==> src/rtl/data_type_pkg.sv <==
// Shared types and constants for the sequential bfloat16 divider.
// Holds the FSM state encoding, the canonical quiet NaN and the iteration count.
package data_type_pkg;

  localparam int DATA_WIDTH = 16;
  localparam int EXP_BIAS   = 127;
  localparam int DIV_ITER   = 10;

  localparam logic [DATA_WIDTH-1:0] QNAN = 16'h7FC0;

  typedef enum logic [1:0] {
    IDLE  = 2'd0,
    BUSY  = 2'd1,
    ROUND = 2'd2,
    DONE  = 2'd3
  } fp_div_state_t;

endpackage

==> src/rtl/mant_div_iter.sv <==
// Restoring mantissa divider: one quotient bit per step, MSB first.
// Q = floor(ma * 2^(QW-1) / mb) and R is the final remainder once last_o is seen.
module mant_div_iter #(
  parameter int MW = 8,
  parameter int QW = 10,
  parameter int CW = 4
) (
  input  logic          clk_i,
  input  logic          rst_ni,
  input  logic          start_i,
  input  logic          step_i,
  input  logic [MW-1:0] ma_i,
  input  logic [MW-1:0] mb_i,
  output logic [QW-1:0] q_o,
  output logic [MW:0]   r_o,
  output logic          last_o
);

  logic [MW:0]   rem_q, rem_d, rem_sub;
  logic [MW-1:0] div_q, div_d;
  logic [QW-1:0] quo_q, quo_d;
  logic [CW-1:0] cnt_q, cnt_d;
  logic          ge;
  logic          last;

  assign last = (cnt_q == '0);

  always_comb begin
    ge      = (rem_q >= {1'b0, div_q});
    rem_sub = ge ? (rem_q - {1'b0, div_q}) : rem_q;
    rem_d   = rem_q;
    div_d   = div_q;
    quo_d   = quo_q;
    cnt_d   = cnt_q;
    if (start_i) begin
      rem_d = {1'b0, ma_i};
      div_d = mb_i;
      quo_d = '0;
      cnt_d = CW'(QW - 1);
    end else if (step_i) begin
      quo_d = {quo_q[QW-2:0], ge};
      // After a subtraction rem_sub < mb, so the shift never loses a bit.
      rem_d = last ? rem_sub : {rem_sub[MW-1:0], 1'b0};
      if (!last) cnt_d = cnt_q - 1'b1;
    end
  end

  always_ff @(posedge clk_i or negedge rst_ni) begin
    if (!rst_ni) begin
      rem_q <= '0;
      div_q <= '0;
      quo_q <= '0;
      cnt_q <= '0;
    end else begin
      rem_q <= rem_d;
      div_q <= div_d;
      quo_q <= quo_d;
      cnt_q <= cnt_d;
    end
  end

  assign q_o    = quo_q;
  assign r_o    = rem_q;
  assign last_o = last;

endmodule

==> src/rtl/fp_div_seq.sv <==
// Sequential bfloat16 divider: specials resolved at acceptance, normal operands
// go through a 10-step restoring divide, then one rounding/packing cycle.
module fp_div_seq
  import data_type_pkg::*;
#(
  parameter int EXP_WIDTH  = 8,
  parameter int FRAC_WIDTH = 7
) (
  input  logic                  clk_i,
  input  logic                  rst_ni,
  input  logic                  in_valid_i,
  output logic                  in_ready_o,
  input  logic [DATA_WIDTH-1:0] in1_i,
  input  logic [DATA_WIDTH-1:0] in2_i,
  output logic                  out_valid_o,
  input  logic                  out_ready_i,
  output logic [DATA_WIDTH-1:0] out_o,
  output logic                  overflow_o,
  output fp_div_state_t         dbg_state_o
);

  // Handshake: a transfer happens on a rising edge where valid and ready are
  // both high; valid never waits on ready, and DONE holds its payload until taken.

  localparam int MW = FRAC_WIDTH + 1;
  localparam int EW = EXP_WIDTH + 2;
  localparam int CW = $clog2(DIV_ITER);

  localparam logic signed [EW-1:0] BIAS_S = EW'(EXP_BIAS);
  localparam logic signed [EW-1:0] EMAX_S = EW'((1 << EXP_WIDTH) - 1);
  localparam logic signed [EW-1:0] ONE_S  = EW'(1);
  localparam logic signed [EW-1:0] ZERO_S = '0;

  fp_div_state_t state_q, state_d;

  logic                  sign_q, sign_d;
  logic signed [EW-1:0]  ebase_q, ebase_d;
  logic [DATA_WIDTH-1:0] res_q, res_d;
  logic                  ovf_q, ovf_d;

  logic                  sign1, sign2, sign_x;
  logic [EXP_WIDTH-1:0]  exp1, exp2;
  logic [FRAC_WIDTH-1:0] frac1, frac2;
  logic                  accept;
  logic                  is_special;
  logic [DATA_WIDTH-1:0] spec_res;
  logic                  spec_ovf;

  logic [DIV_ITER-1:0]   quo_w;
  logic [MW:0]           rem_w;
  logic                  last_w;

  assign sign1  = in1_i[DATA_WIDTH-1];
  assign sign2  = in2_i[DATA_WIDTH-1];
  assign exp1   = in1_i[DATA_WIDTH-2 -: EXP_WIDTH];
  assign exp2   = in2_i[DATA_WIDTH-2 -: EXP_WIDTH];
  assign frac1  = in1_i[FRAC_WIDTH-1:0];
  assign frac2  = in2_i[FRAC_WIDTH-1:0];
  assign sign_x = sign1 ^ sign2;
  assign accept = in_valid_i && (state_q == IDLE);

  // Special operands: NaN/Inf first, then zero/denormal divisor, then zero dividend.
  always_comb begin
    is_special = 1'b1;
    spec_res   = '0;
    spec_ovf   = 1'b0;
    if ((&exp1) || (&exp2)) begin
      spec_res = QNAN;
    end else if (exp2 == '0) begin
      spec_res = {sign_x, {EXP_WIDTH{1'b1}}, {FRAC_WIDTH{1'b0}}};
      spec_ovf = 1'b1;
    end else if (exp1 == '0) begin
      spec_res = {sign_x, {(DATA_WIDTH-1){1'b0}}};
    end else begin
      is_special = 1'b0;
    end
  end

  mant_div_iter #(
    .MW (MW),
    .QW (DIV_ITER),
    .CW (CW)
  ) u_mant_div_iter (
    .clk_i   (clk_i),
    .rst_ni  (rst_ni),
    .start_i (accept && !is_special),
    .step_i  (state_q == BUSY),
    .ma_i    ({1'b1, frac1}),
    .mb_i    ({1'b1, frac2}),
    .q_o     (quo_w),
    .r_o     (rem_w),
    .last_o  (last_w)
  );

  logic                  q_top;
  logic [FRAC_WIDTH-1:0] frac_n, frac_sum;
  logic                  rnd, sticky, round_up, carry;
  logic signed [EW-1:0]  e_norm, e_fin;
  logic [DATA_WIDTH-1:0] norm_res;
  logic                  norm_ovf;

  // Normalise the 10-bit quotient to an 8-bit mantissa (hidden bit dropped),
  // round to nearest even, and fold a mantissa carry into the exponent.
  always_comb begin
    q_top    = quo_w[DIV_ITER-1];
    frac_n   = q_top ? quo_w[DIV_ITER-2 -: FRAC_WIDTH] : quo_w[DIV_ITER-3 -: FRAC_WIDTH];
    rnd      = q_top ? quo_w[DIV_ITER-2-FRAC_WIDTH] : quo_w[DIV_ITER-3-FRAC_WIDTH];
    sticky   = (q_top & quo_w[0]) | (rem_w != '0);
    round_up = rnd & (sticky | frac_n[0]);
    {carry, frac_sum} = {1'b0, frac_n} + {{FRAC_WIDTH{1'b0}}, round_up};
    e_norm   = q_top ? (ebase_q + BIAS_S) : (ebase_q + BIAS_S - ONE_S);
    e_fin    = carry ? (e_norm + ONE_S) : e_norm;
    norm_ovf = 1'b0;
    if (e_fin >= EMAX_S) begin
      norm_res = {sign_q, {EXP_WIDTH{1'b1}}, {FRAC_WIDTH{1'b0}}};
      norm_ovf = 1'b1;
    end else if (e_fin <= ZERO_S) begin
      norm_res = {sign_q, {(DATA_WIDTH-1){1'b0}}};
    end else begin
      norm_res = {sign_q, e_fin[EXP_WIDTH-1:0], frac_sum};
    end
  end

  always_ff @(posedge clk_i or negedge rst_ni) begin
    if (!rst_ni) state_q <= IDLE;
    else         state_q <= state_d;
  end

  always_comb begin
    state_d = state_q;
    unique case (state_q)
      IDLE:  if (accept) state_d = is_special ? DONE : BUSY;
      BUSY:  if (last_w) state_d = ROUND;
      ROUND: state_d = DONE;
      DONE:  if (out_ready_i) state_d = IDLE;
      default: state_d = IDLE;
    endcase
  end

  always_comb begin
    sign_d  = sign_q;
    ebase_d = ebase_q;
    res_d   = res_q;
    ovf_d   = ovf_q;
    unique case (state_q)
      IDLE: begin
        if (accept) begin
          sign_d  = sign_x;
          ebase_d = $signed({2'b00, exp1}) - $signed({2'b00, exp2});
          if (is_special) begin
            res_d = spec_res;
            ovf_d = spec_ovf;
          end
        end
      end
      ROUND: begin
        res_d = norm_res;
        ovf_d = norm_ovf;
      end
      DONE: begin
        if (out_ready_i) begin
          res_d = '0;
          ovf_d = 1'b0;
        end
      end
      default: ;
    endcase
  end

  always_ff @(posedge clk_i or negedge rst_ni) begin
    if (!rst_ni) begin
      sign_q  <= 1'b0;
      ebase_q <= '0;
      res_q   <= '0;
      ovf_q   <= 1'b0;
    end else begin
      sign_q  <= sign_d;
      ebase_q <= ebase_d;
      res_q   <= res_d;
      ovf_q   <= ovf_d;
    end
  end

  always_comb begin
    in_ready_o  = (state_q == IDLE);
    out_valid_o = (state_q == DONE);
    out_o       = out_valid_o ? res_q : '0;
    overflow_o  = out_valid_o ? ovf_q : 1'b0;
    dbg_state_o = state_q;
  end

endmodule
==> config.mk <==
export PLATFORM = ihp-sg13g2
export DESIGN_NAME = fp_div_seq
export DESIGN_NICKNAME = d
export VERILOG_FILES = /design/src/rtl/data_type_pkg.sv /design/src/rtl/mant_div_iter.sv /design/src/rtl/fp_div_seq.sv
export SDC_FILE = /design/constraint.sdc
export NUM_CORES = 1
export LEC_CHECK = 0
export BUFFER_PORTS_ARGS = -buffer_cell sg13g2_buf_2
export CORE_AREA = 35 35 174 177
export DETAILED_ROUTE_END_ITERATION = 10
export DIE_AREA = 0 0 209 212
export PLACE_DENSITY = 0.71
export RECOVER_POWER = 50
export SYNTH_ARGS = -nofsm -noshare
export SYNTH_HDL_FRONTEND = slang
export SYNTH_SLANG_ARGS = --single-unit
==> constraint.sdc <==
create_clock -name clk_i -period 3 [get_ports clk_i]
set_input_delay 0.6 -clock clk_i [delete_from_list [all_inputs] [get_ports clk_i]]
set_output_delay 0.6 -clock clk_i [all_outputs]
set_load 0.01 [all_outputs]
# After elaboration in Yosys (flattened, before gate mapping)
# Index checks and enable logic that the tools add are counted.
# totals
latch_bits,0
elab_cells,91
mem_bits_rw,0
out_inout_bits,21
inputBits,36
memories,0
ff_bits,61
mem_bits_ro,0
# op_classes
div_mod_pow,0
n_addsub,7
eq_ne,9
n_shift,0
n_bitwise,5
reduce_logical,18
mux,39
mul,0
order_cmp,3
# op_table
operator,n
16-bit 2-to-1 mux,7
16-bit one-hot mux with 3 select lines,1
10-bit 2-to-1 mux,4
9-bit 2-to-1 mux,4
15-bit 2-to-1 mux,2
8-bit zero test,2
8-bit AND reduction,2
4-bit 2-to-1 mux,3
1-bit 2-to-1 mux,11
10-bit by 2-bit adder with 10-bit output (second input constant),1
10-bit by 8-bit adder with 10-bit output (second input constant),1
10-bit by 9-bit greater-or-equal comparator with 1-bit output (second input constant),1
10-bit by 1-bit <= comparator with 1-bit output (second input constant),1
10-bit by 2-bit subtractor with 10-bit output (second input constant),1
9-bit by 8-bit greater-or-equal comparator with 1-bit output,1
9-bit nonzero test,1
8-bit by 8-bit subtractor with 9-bit output,1
9-bit by 8-bit subtractor with 9-bit output,1
7-bit by 1-bit adder with 8-bit output,1
2-bit 2-to-1 mux,4
2-bit by 1-bit != test with 1-bit output (second input constant),4
2-bit one-hot mux with 4 select lines,1
7-bit 2-to-1 mux,1
2-bit AND reduction,3
other kinds (18),22

# Logic depth before layout (Yosys ltp)
# Gate-level depths: netlist of the first run.
# logic_depth
word_depth,10
mapped_depth,11
ltp_nobuf,8

# By module
# A second synthesis of the first run with hierarchy kept.
# hier_totals
cells_unflattened,625
hier_area_um2,8438.0
# modules_own_cells
module,cells_per_inst,seq_area_each_um2,instances,area_each_um2
fp_div_seq,340,1420.7,1,4475.5
mant_div_iter,285,1518.7,1,3962.5

# Least setup slack after synthesis of the first run
# No wires, ideal clock.
# synth_timing
path_type,input to register
from,in in1_i[8]
to,reg ebase_q[7]
arrival_ns,1.715
setup_time_ns,0.127
slack_ns,1.158
path_buffers,1
required_time_ns,2.873
stages,8
path_cell_list,buf_1 a221oi_1 or3_1 a21oi_1 a21oi_1 o21ai_1 mux2_1 o21ai_1
# synth_via
elab_chain_cells,1
# synth_lines
element,line,text
from (decl),fp_div_seq.sv:13,"input logic [DATA_WIDTH-1:0] in1_i,"
8-bit by 8-bit subtractor with 9-bit output,fp_div_seq.sv:149,"ebase_d = $signed({2'b00, exp1}) - $signed({2'b00, exp2});"
to (signal assigned),fp_div_seq.sv:178,ebase_q <= ebase_d;
to (decl),fp_div_seq.sv:37,"logic signed [EW-1:0] ebase_q, ebase_d;"
# Every way passes these cells.
# A chain may end at the register's enable or synchronous reset.

# Final worst setup path of the first run
# layout_timing
from,reg u_mant_div_iter.quo_q[9] (netlist: u_mant_div_iter.q_o[9])
to,reg res_q[8]
# layout_via
elab_chain_cells,10
word_cells_on_any_way,15
cone_classes,add/sub: 2; order compare: 2; mux: 7; bitwise: 4
# layout_lines
element,line,text
from (decl),mant_div_iter.sv:21,"logic [QW-1:0] quo_q, quo_d;"
from (signal assigned),mant_div_iter.sv:57,quo_q <= quo_d;
1-bit AND,fp_div_seq.sv:108,sticky = (q_top & quo_w[0]) | (rem_w != '0);
1-bit OR,fp_div_seq.sv:108,
1-bit OR,fp_div_seq.sv:109,round_up = rnd & (sticky | frac_n[0]);
1-bit AND,fp_div_seq.sv:109,
7-bit by 1-bit adder with 8-bit output,fp_div_seq.sv:110,"{carry, frac_sum} = {1'b0, frac_n} + {{FRAC_WIDTH{1'b0}}, round_up};"
10-bit 2-to-1 mux (*),fp_div_seq.sv:112,e_fin = carry ? (e_norm + ONE_S) : e_norm;
10-bit by 1-bit <= comparator with 1-bit output,fp_div_seq.sv:117,end else if (e_fin <= ZERO_S) begin
15-bit 2-to-1 mux,fp_div_seq.sv:117,
15-bit 2-to-1 mux (*),fp_div_seq.sv:114,if (e_fin >= EMAX_S) begin
16-bit one-hot mux with 3 select lines (*),fp_div_seq.sv:145,unique case (state_q)
to (signal assigned),fp_div_seq.sv:179,res_q <= res_d;
to (decl),fp_div_seq.sv:38,"logic [DATA_WIDTH-1:0] res_q, res_d;"
# Every way passes the cells marked *; elsewhere a longest branch is shown, timed or not.

==> results.md, run 1 <==
- Crit path max-delay family: compound AO/OA/AOI/OAI gates
- Critical path startpoint: u_mant_div_iter.q_o[9]$_DFFE_PN0P_
- Design area: 0.009517 mm2
- Seq/Total Area, Yosys: 0.3480
- Chip height: 212 um
- CTS tree: done
- Place WS: 825.6 ps
- Vias in the first global route: 4548
- First-pass GRT wire length: 28.68 mm
- Largest net degree at the start of global routing: 17
- Min-delay worst type: flop to flop
- CP Max Fanout: 8
- Core area: 0.01888 mm2
- Worst setup margin: 809.6 ps
- # clock sinks: 60
- Final cell count without fillers: 684
- Post-CTS Hold Buffers: 0
- Yosys warnings: 1
- P&R area growth vs syn: 12.65%
- Arr. time, crit path: 2330 ps
- RSZ-0062 raised after global routing: no
- Syn_area_per_cell: 13.78 um2
- Max clock buf depth: 2
- Number of placed I/O pins: 57
- Metal3 routed WL: 8.600 mm
- Metal2 WL: 9.123 mm
- Synthesized area: 0.008448 mm2
- Iteration-0 DRC Markers: 329
- Slew @ Worst Pin: 556.5 ps
- Max-fanout violation count: 1
- Clk slew on worst S/H paths: 30 ps
- Commonest register cell after synthesis: dfrbpq_1
- Chip width: 209 um
- Yosys cell types: 40
- Failing checks: fanout limit
- GRT Residual Overflow: 0
- R2R Setup Slk: 810 ps
- # setup viols final: 0
- H-tree Lvls: 4
- Drt wl/cell: 26.62 um
- Post-CTS setup buffer count: 0
- Final Routed Wirelength: 18.21 mm
- Tot GR Track Use: 0.05452
- Fraction of layout cells with a size suffix above 1: 0.1184
- Detailed-placement wirelength estimate: 14.69 mm
- Die Footprint: 0.04431 mm2
- Reg2reg end: res_q[8]$_DFFE_PN0P_
- Post-CTS sizing: 0
- FF+latch count, synth: 60
- Status: finished, violations left
- Crit share post-route: 0.7301
- Starting density of the core: 0.4475
- Static leakage: 638.3 nW
- Total power: 4.856 mW
- Routed vias/inst: 6.563
- Final hold vios: 0
- Via count: 4489
- Max Fclk: 456.5 MHz
- Row count: 36
- CP Launch Type: flop
- Antenna cells: 0
- Hold Crit Start: res_q[5]$_DFFE_PN0P_
- Detail Route Antenna Nets: 0
- Final max-slew violation count: 0
- Worst hold stages: 2
- Clk_skew: 9.009 ps
- Slew headroom: 0.7781
- Final hold slack: 280.3 ps
- Critical-path cell list: buf_1, mux2_2, and4_1, buf_1, a221oi_1, nor3_1, or4_2, nand2_2, a221oi_1, a22oi_1
- Initial DRT Pass Iterations: 4
- Placed Area: 0.008760 mm2
- TritonCTS Buffers: 17
- Dpl cells: 663
- Worst path slowest cell: a221oi_1
- Fin util: 0.5041
- Maximum vdd drop: 5937 uV
- Mapped Cells: 613
- Fin nets: 718
- Setup TNS: 0 ps
- Power Dens Cells: 510.3 mW/mm2
- Worst Path Buf+Inv: 2
- Critical path endpoint category: flop
- Clk root buf: buf_8
- GPL Wtd Cong: 0.5198
- Reg2reg start: u_mant_div_iter.q_o[9]$_DFFE_PN0P_
- Well-tap cell count: 0
- Depth of the worst register-to-register path: 10
- Post-layout minimum cycle time: 2190 ps
- Drc violations: 0
- Metal4 routed WL: 482 um
- # Max-Cap Violations: 0
- Worst-Skew Late Latency: 300 ps
- Critical Path Max Stage Delay: 460 ps
- Port bufs: 56
- Syn_nets: 649
- CP required: 3140 ps
- Critical path class: flop to flop
- Hold endpoint: res_q[5]$_DFFE_PN0P_
- Initial antenna violation count: 0
layer usage:
layer	track usage	part of all wire	vias to the layer above
Metal3	0.09238	0.47	126
Metal1	-	-	2311
Metal5	0	0	-
Metal4	0	0.026	0
Metal2	0.1296	0.50	2052
power breakdown:
group          internal (mW)  switching, mW  total [mW]
Clock                  0.800          0.299        1.10
Combinational          0.830           1.09        1.93
Sequential              1.61          0.221        1.83
Total                   3.24           1.61        4.86
synth_stat cells (2+ instances only):
library cell  instances  area [um2]
nor4_1               11       119.8
a21oi_2               2       29.03
a21o_1               10       127.0
nand3_1              27       244.9
buf_1                33       239.5
mux2_2                2       39.92
or3_1                 8       101.6
nor2_1               41       297.6
nand2b_1             19       172.4
and3_1                6       76.20
buf_8                 3       70.76
nor3_1               24       217.7
nand3b_1              5       63.50
xor2_1                8       116.1
a221oi_1             17       246.8
a21oi_1              26       235.9
nand2_1              56       406.4
and2_1               26       235.9
buf_4                 7       101.6
o21ai_1              50       453.6
or2_1                 6       54.43
mux2_1               13       235.9
buf_2                 9       81.65
xnor2_1              34       493.5
a22oi_1              20       217.0
nand2b_2              2       29.03
dfrbpq_1             60        2939
or4_1                 4       58.06
inv_1                38       206.8
nor2b_1              18       163.3
nand4_1              17       185.1
and4_1                3       43.55
logic make-up (layout without fill, tap and decap cells):
| kind of cell | Yosys count | after routing | synth area share |
|---|---|---|---|
| buffers and inverters | 92 | 163 | 0.08914 |
| DFF | 60 | 60 | 0.3480 |
| xor gates and xnor gates | 42 | 42 | 0.07217 |
| muxes | 15 | 15 | 0.03265 |
| AOI/OAI and AO/OA | 125 | 125 | 0.1550 |
| and+or+nand+nor | 279 | 279 | 0.3031 |
final cells by class:
class | instances | area (um2)
repair buffers | 103 | 841.9
flip-flops and latches | 60 | 2939
clock inverters | 4 | 21.77
clock buffers | 17 | 749.3
fillers | 1123 | 9360
inverters | 39 | 214.1
multi-input cells | 461 | 4750
worst max path at each step:
stage / to / slack (ps) / cells after the start
2_1_floorplan: ebase_q[7]$_DFFE_PN0P_ / 1160 / 8
3_3_place_gp: u_mant_div_iter.r_o[5]$_DFFE_PN0P_ / 910 / 9
3_5_place_dp: u_mant_div_iter.r_o[5]$_DFFE_PN0P_ / 830 / 9
4_1_cts: res_q[8]$_DFFE_PN0P_ / 830 / 10
5_1_grt: res_q[7]$_DFFE_PN0P_ / 630 / 10
6_report: res_q[8]$_DFFE_PN0P_ / 810 / 10
tightest hold or removal path, delay by kind of cell, from the launching register on:
| family | cells | cell delay, ps |
|---|---|---|
| AO/OA/AOI/OAI | 1 | 40 |
| flip-flops | 1 | 170 |
| AND/OR/NAND/NOR | 1 | 40 |
registers in the layout, indices dropped and copies added (netlist names):
signal / count
res_q: 16
u_mant_div_iter.q_o: 10
ebase_q: 9
u_mant_div_iter.r_o: 9
u_mant_div_iter.div_q: 8
u_mant_div_iter.cnt_q: 4
dbg_state_o: 2
ovf_q: 1
sign_q: 1
cell usage in the layout (no fill, tap or decap), types with 8 or more instances in the layout:
cell type	count
dfrbpq_1	60
nand2_1	56
buf_2	52
buf_1	51
o21ai_1	50
inv_1	42
nor2_1	41
xnor2_1	34
nand3_1	27
and2_1	26
a21oi_1	26
nor3_1	24
a22oi_1	20
nand2b_1	20
nor2b_1	18
nand4_1	17
a221oi_1	17
buf_16	16
mux2_1	13
nor4_1	11
a21o_1	10
or3_1	8
xor2_1	8
Power figures use the tool's default switching activity.
==> run 2: changes to the inputs <==
- clock period: 3 -> 2.3 ns (I/O delays scaled with it)
==> results.md, run 2 (same netlist as run 1, synthesis figures left out) <==
- Status: finished, violations left (unchanged)
- Failing checks: fanout limit (unchanged)
- P&R area growth vs syn: 13.17% (was 12.65%)
- Final Routed Wirelength: 18.56 mm (was 18.21 mm)
- Starting density of the core: 0.4475 (unchanged)
- FILL cells: 1131 (was 1123)
- Chip height: 212 um (unchanged)
- Routed vias/inst: 6.590 (was 6.563)
- Antenna cells: 0 (unchanged)
- # setup viols final: 0 (unchanged)
- Detail Route Antenna Nets: 0 (unchanged)
- Row count: 36 (unchanged)
- Clk_skew: 5.879 ps (was 9.009 ps)
- Power Dens Cells: 662.6 mW/mm2 (was 510.3 mW/mm2)
- Critical path class: flop to flop (unchanged)
- TritonCTS Buffers: 17 (unchanged)
- Worst path slowest cell: dfrbpq_1 (was a221oi_1)
- Number of placed I/O pins: 57 (unchanged)
- Via count: 4547 (was 4489)
- Most common cell after layout, fill and taps aside: dfrbpq_1 (unchanged)
- Max-fanout violation count: 1 (unchanged)
- Port bufs: 56 (unchanged)
- Commonest cells after routing, fill and taps aside: 60 x dfrbpq_1, 57 x buf_1, 56 x nand2_1 (was 60 x dfrbpq_1, 56 x nand2_1, 52 x buf_2)
- Clk slew on worst S/H paths: 30 ps (about the same)
- Largest reg by FF count: res_q (unchanged)
- Critical path endpoint category: flop (unchanged)
- Crit share post-route: 0.8804 (was 0.7301)
- Min-delay worst type: flop to flop (unchanged)
- Critical Path Max Stage Delay: 270 ps (was 460 ps)
- CP Launch Type: flop (unchanged)
- Total power: 6.334 mW (was 4.856 mW)
- Fraction of layout cells with a size suffix above 1: 0.1174 (was 0.1184)
- Post-CTS Hold Buffers: 0 (unchanged)
- CTS tree: done (unchanged)
- First-pass GRT wire length: 28.88 mm (was 28.68 mm)
- Post-CTS sizing: 0 (unchanged)
- CP required: 2470 ps (was 3140 ps)
- Drt wl/cell: 26.90 um (was 26.62 um)
- RSZ-0062 raised after global routing: no (unchanged)
- Detailed-placement wirelength estimate: 14.92 mm (was 14.69 mm)
- Slew @ Worst Pin: 293.7 ps (was 556.5 ps)
- GPL Wtd Cong: 0.5217 (was 0.5198)
- Fin nets: 724 (was 718)
- Post-CTS setup buffer count: 0 (unchanged)
- Die Footprint: 0.04431 mm2 (unchanged)
- Largest net degree at the start of global routing: 17 (unchanged)
- Max clock buf depth: 2 (unchanged)
- H-tree Lvls: 4 (unchanged)
- Drc violations: 0 (unchanged)
- Post-layout minimum cycle time: 2025 ps (was 2190 ps)
- Initial antenna violation count: 0 (unchanged)
- Final max-slew violation count: 0 (unchanged)
- Max Fclk: 493.9 MHz (was 456.5 MHz)
- Setup TNS: 0 ps (unchanged)
- Clk root buf: buf_8 (unchanged)
- # Max-Cap Violations: 0 (unchanged)
- CP Max Fanout: 8 (unchanged)
- Worst-Skew Late Latency: 300 ps (about the same)
- GRT Residual Overflow: 0 (unchanged)
- # clock sinks: 60 (unchanged)
- Vias in the first global route: 4476 (was 4548)
- Static leakage: 632.6 nW (was 638.3 nW)
- Maximum vdd drop: 8037 uV (was 5937 uV)
- Chip width: 209 um (unchanged)
- Critical-path cell list: buf_1, mux2_1, and3_1, a221oi_1, xnor2_1, nand4_1, nand4_1, buf_1, nand3b_1, a22oi_1 (was buf_1, mux2_2, and4_1, buf_1, a221oi_1, nor3_1, or4_2, nand2_2, a221oi_1, a22oi_1)
- Max reg flops: 16 (unchanged)
- Final hold vios: 0 (unchanged)
- Core area: 0.01888 mm2 (unchanged)
- Slew headroom: 0.8829 (was 0.7781)
- Initial DRT Pass Iterations: 6 (was 4)
- Iteration-0 DRC Markers: 345 (was 329)
- Well-tap cell count: 0 (unchanged)
- Arr. time, crit path: 2190 ps (was 2330 ps)
- Tot GR Track Use: 0.05533 (was 0.05452)
[run 2: cell types whose count changed in the layout (fill, tap and decap cells not counted), sizes merged]
| cell | before | now |
|---|---|---|
| buf | 120 | 126 |
[run 2: routing by layer]
metal,vias up,wire (um),global-route usage
Metal1,2319,-,-
Metal2,2088,9445,0.1342
Metal3,137,8427,0.09146
Metal4,3,662,0.0001950
Metal5,-,26,0
[run 2: power by group]
part           total, mW  switching (mW)  internal (mW)
logic               2.51            1.42           1.09
registers           2.39           0.287           2.10
clock network       1.44           0.397           1.04
total               6.33            2.10           4.23
[run 2: per-stage QoR]
step                utilization  instance area, um2  setup WS (ps)  hold WS (ps)  cells
global placement         0.4663                8802          404.3         276.0    669
finish                   0.5064                9560          275.2         281.4    690
floorplan                     -                8448          598.2         261.2    613
global route             0.5064                9560          140.1         302.6    690
CTS                      0.5071                9573          344.1         285.8    690
detailed placement       0.4663                8802          347.8         278.0    669
[run 2: final timing paths]
path	slack [ps]	to	cells after the start	start
worst max-delay path	280	res_q[6]$_DFFE_PN0P_	10	u_mant_div_iter.q_o[9]$_DFFE_PN0P_
max in group asynchronous	1270	u_mant_div_iter.div_q[3]$_DFFE_PN0P_	3	rst_ni
worst min-delay path	280	res_q[5]$_DFFE_PN0P_	2	res_q[5]$_DFFE_PN0P_
worst min register to register	280	res_q[5]$_DFFE_PN0P_	2	res_q[5]$_DFFE_PN0P_
min in group asynchronous	450	res_q[11]$_DFFE_PN0P_	1	rst_ni
worst max register to register	280	res_q[6]$_DFFE_PN0P_	10	u_mant_div_iter.q_o[9]$_DFFE_PN0P_
[run 2: cell type report]
cell class | instances | area (um2) | area share
repair buffers | 109 | 885.4 | 0.09262
clock inverters | 4 | 21.77 | 0.002277
inverters | 39 | 214.1 | 0.02240
multi-input cells | 461 | 4750 | 0.4969
flip-flops and latches | 60 | 2939 | 0.3075
clock buffers | 17 | 749.3 | 0.07838
[run 2: critical path: cells and delay by family (launching register included)]
| kind | cells | cell delay, ps |
|---|---|---|
| xor+xnor | 1 | 190 |
| mux | 1 | 210 |
| flops | 1 | 270 |
| simple gates | 4 | 560 |
| buf+inv | 2 | 360 |
| compound gates | 2 | 310 |
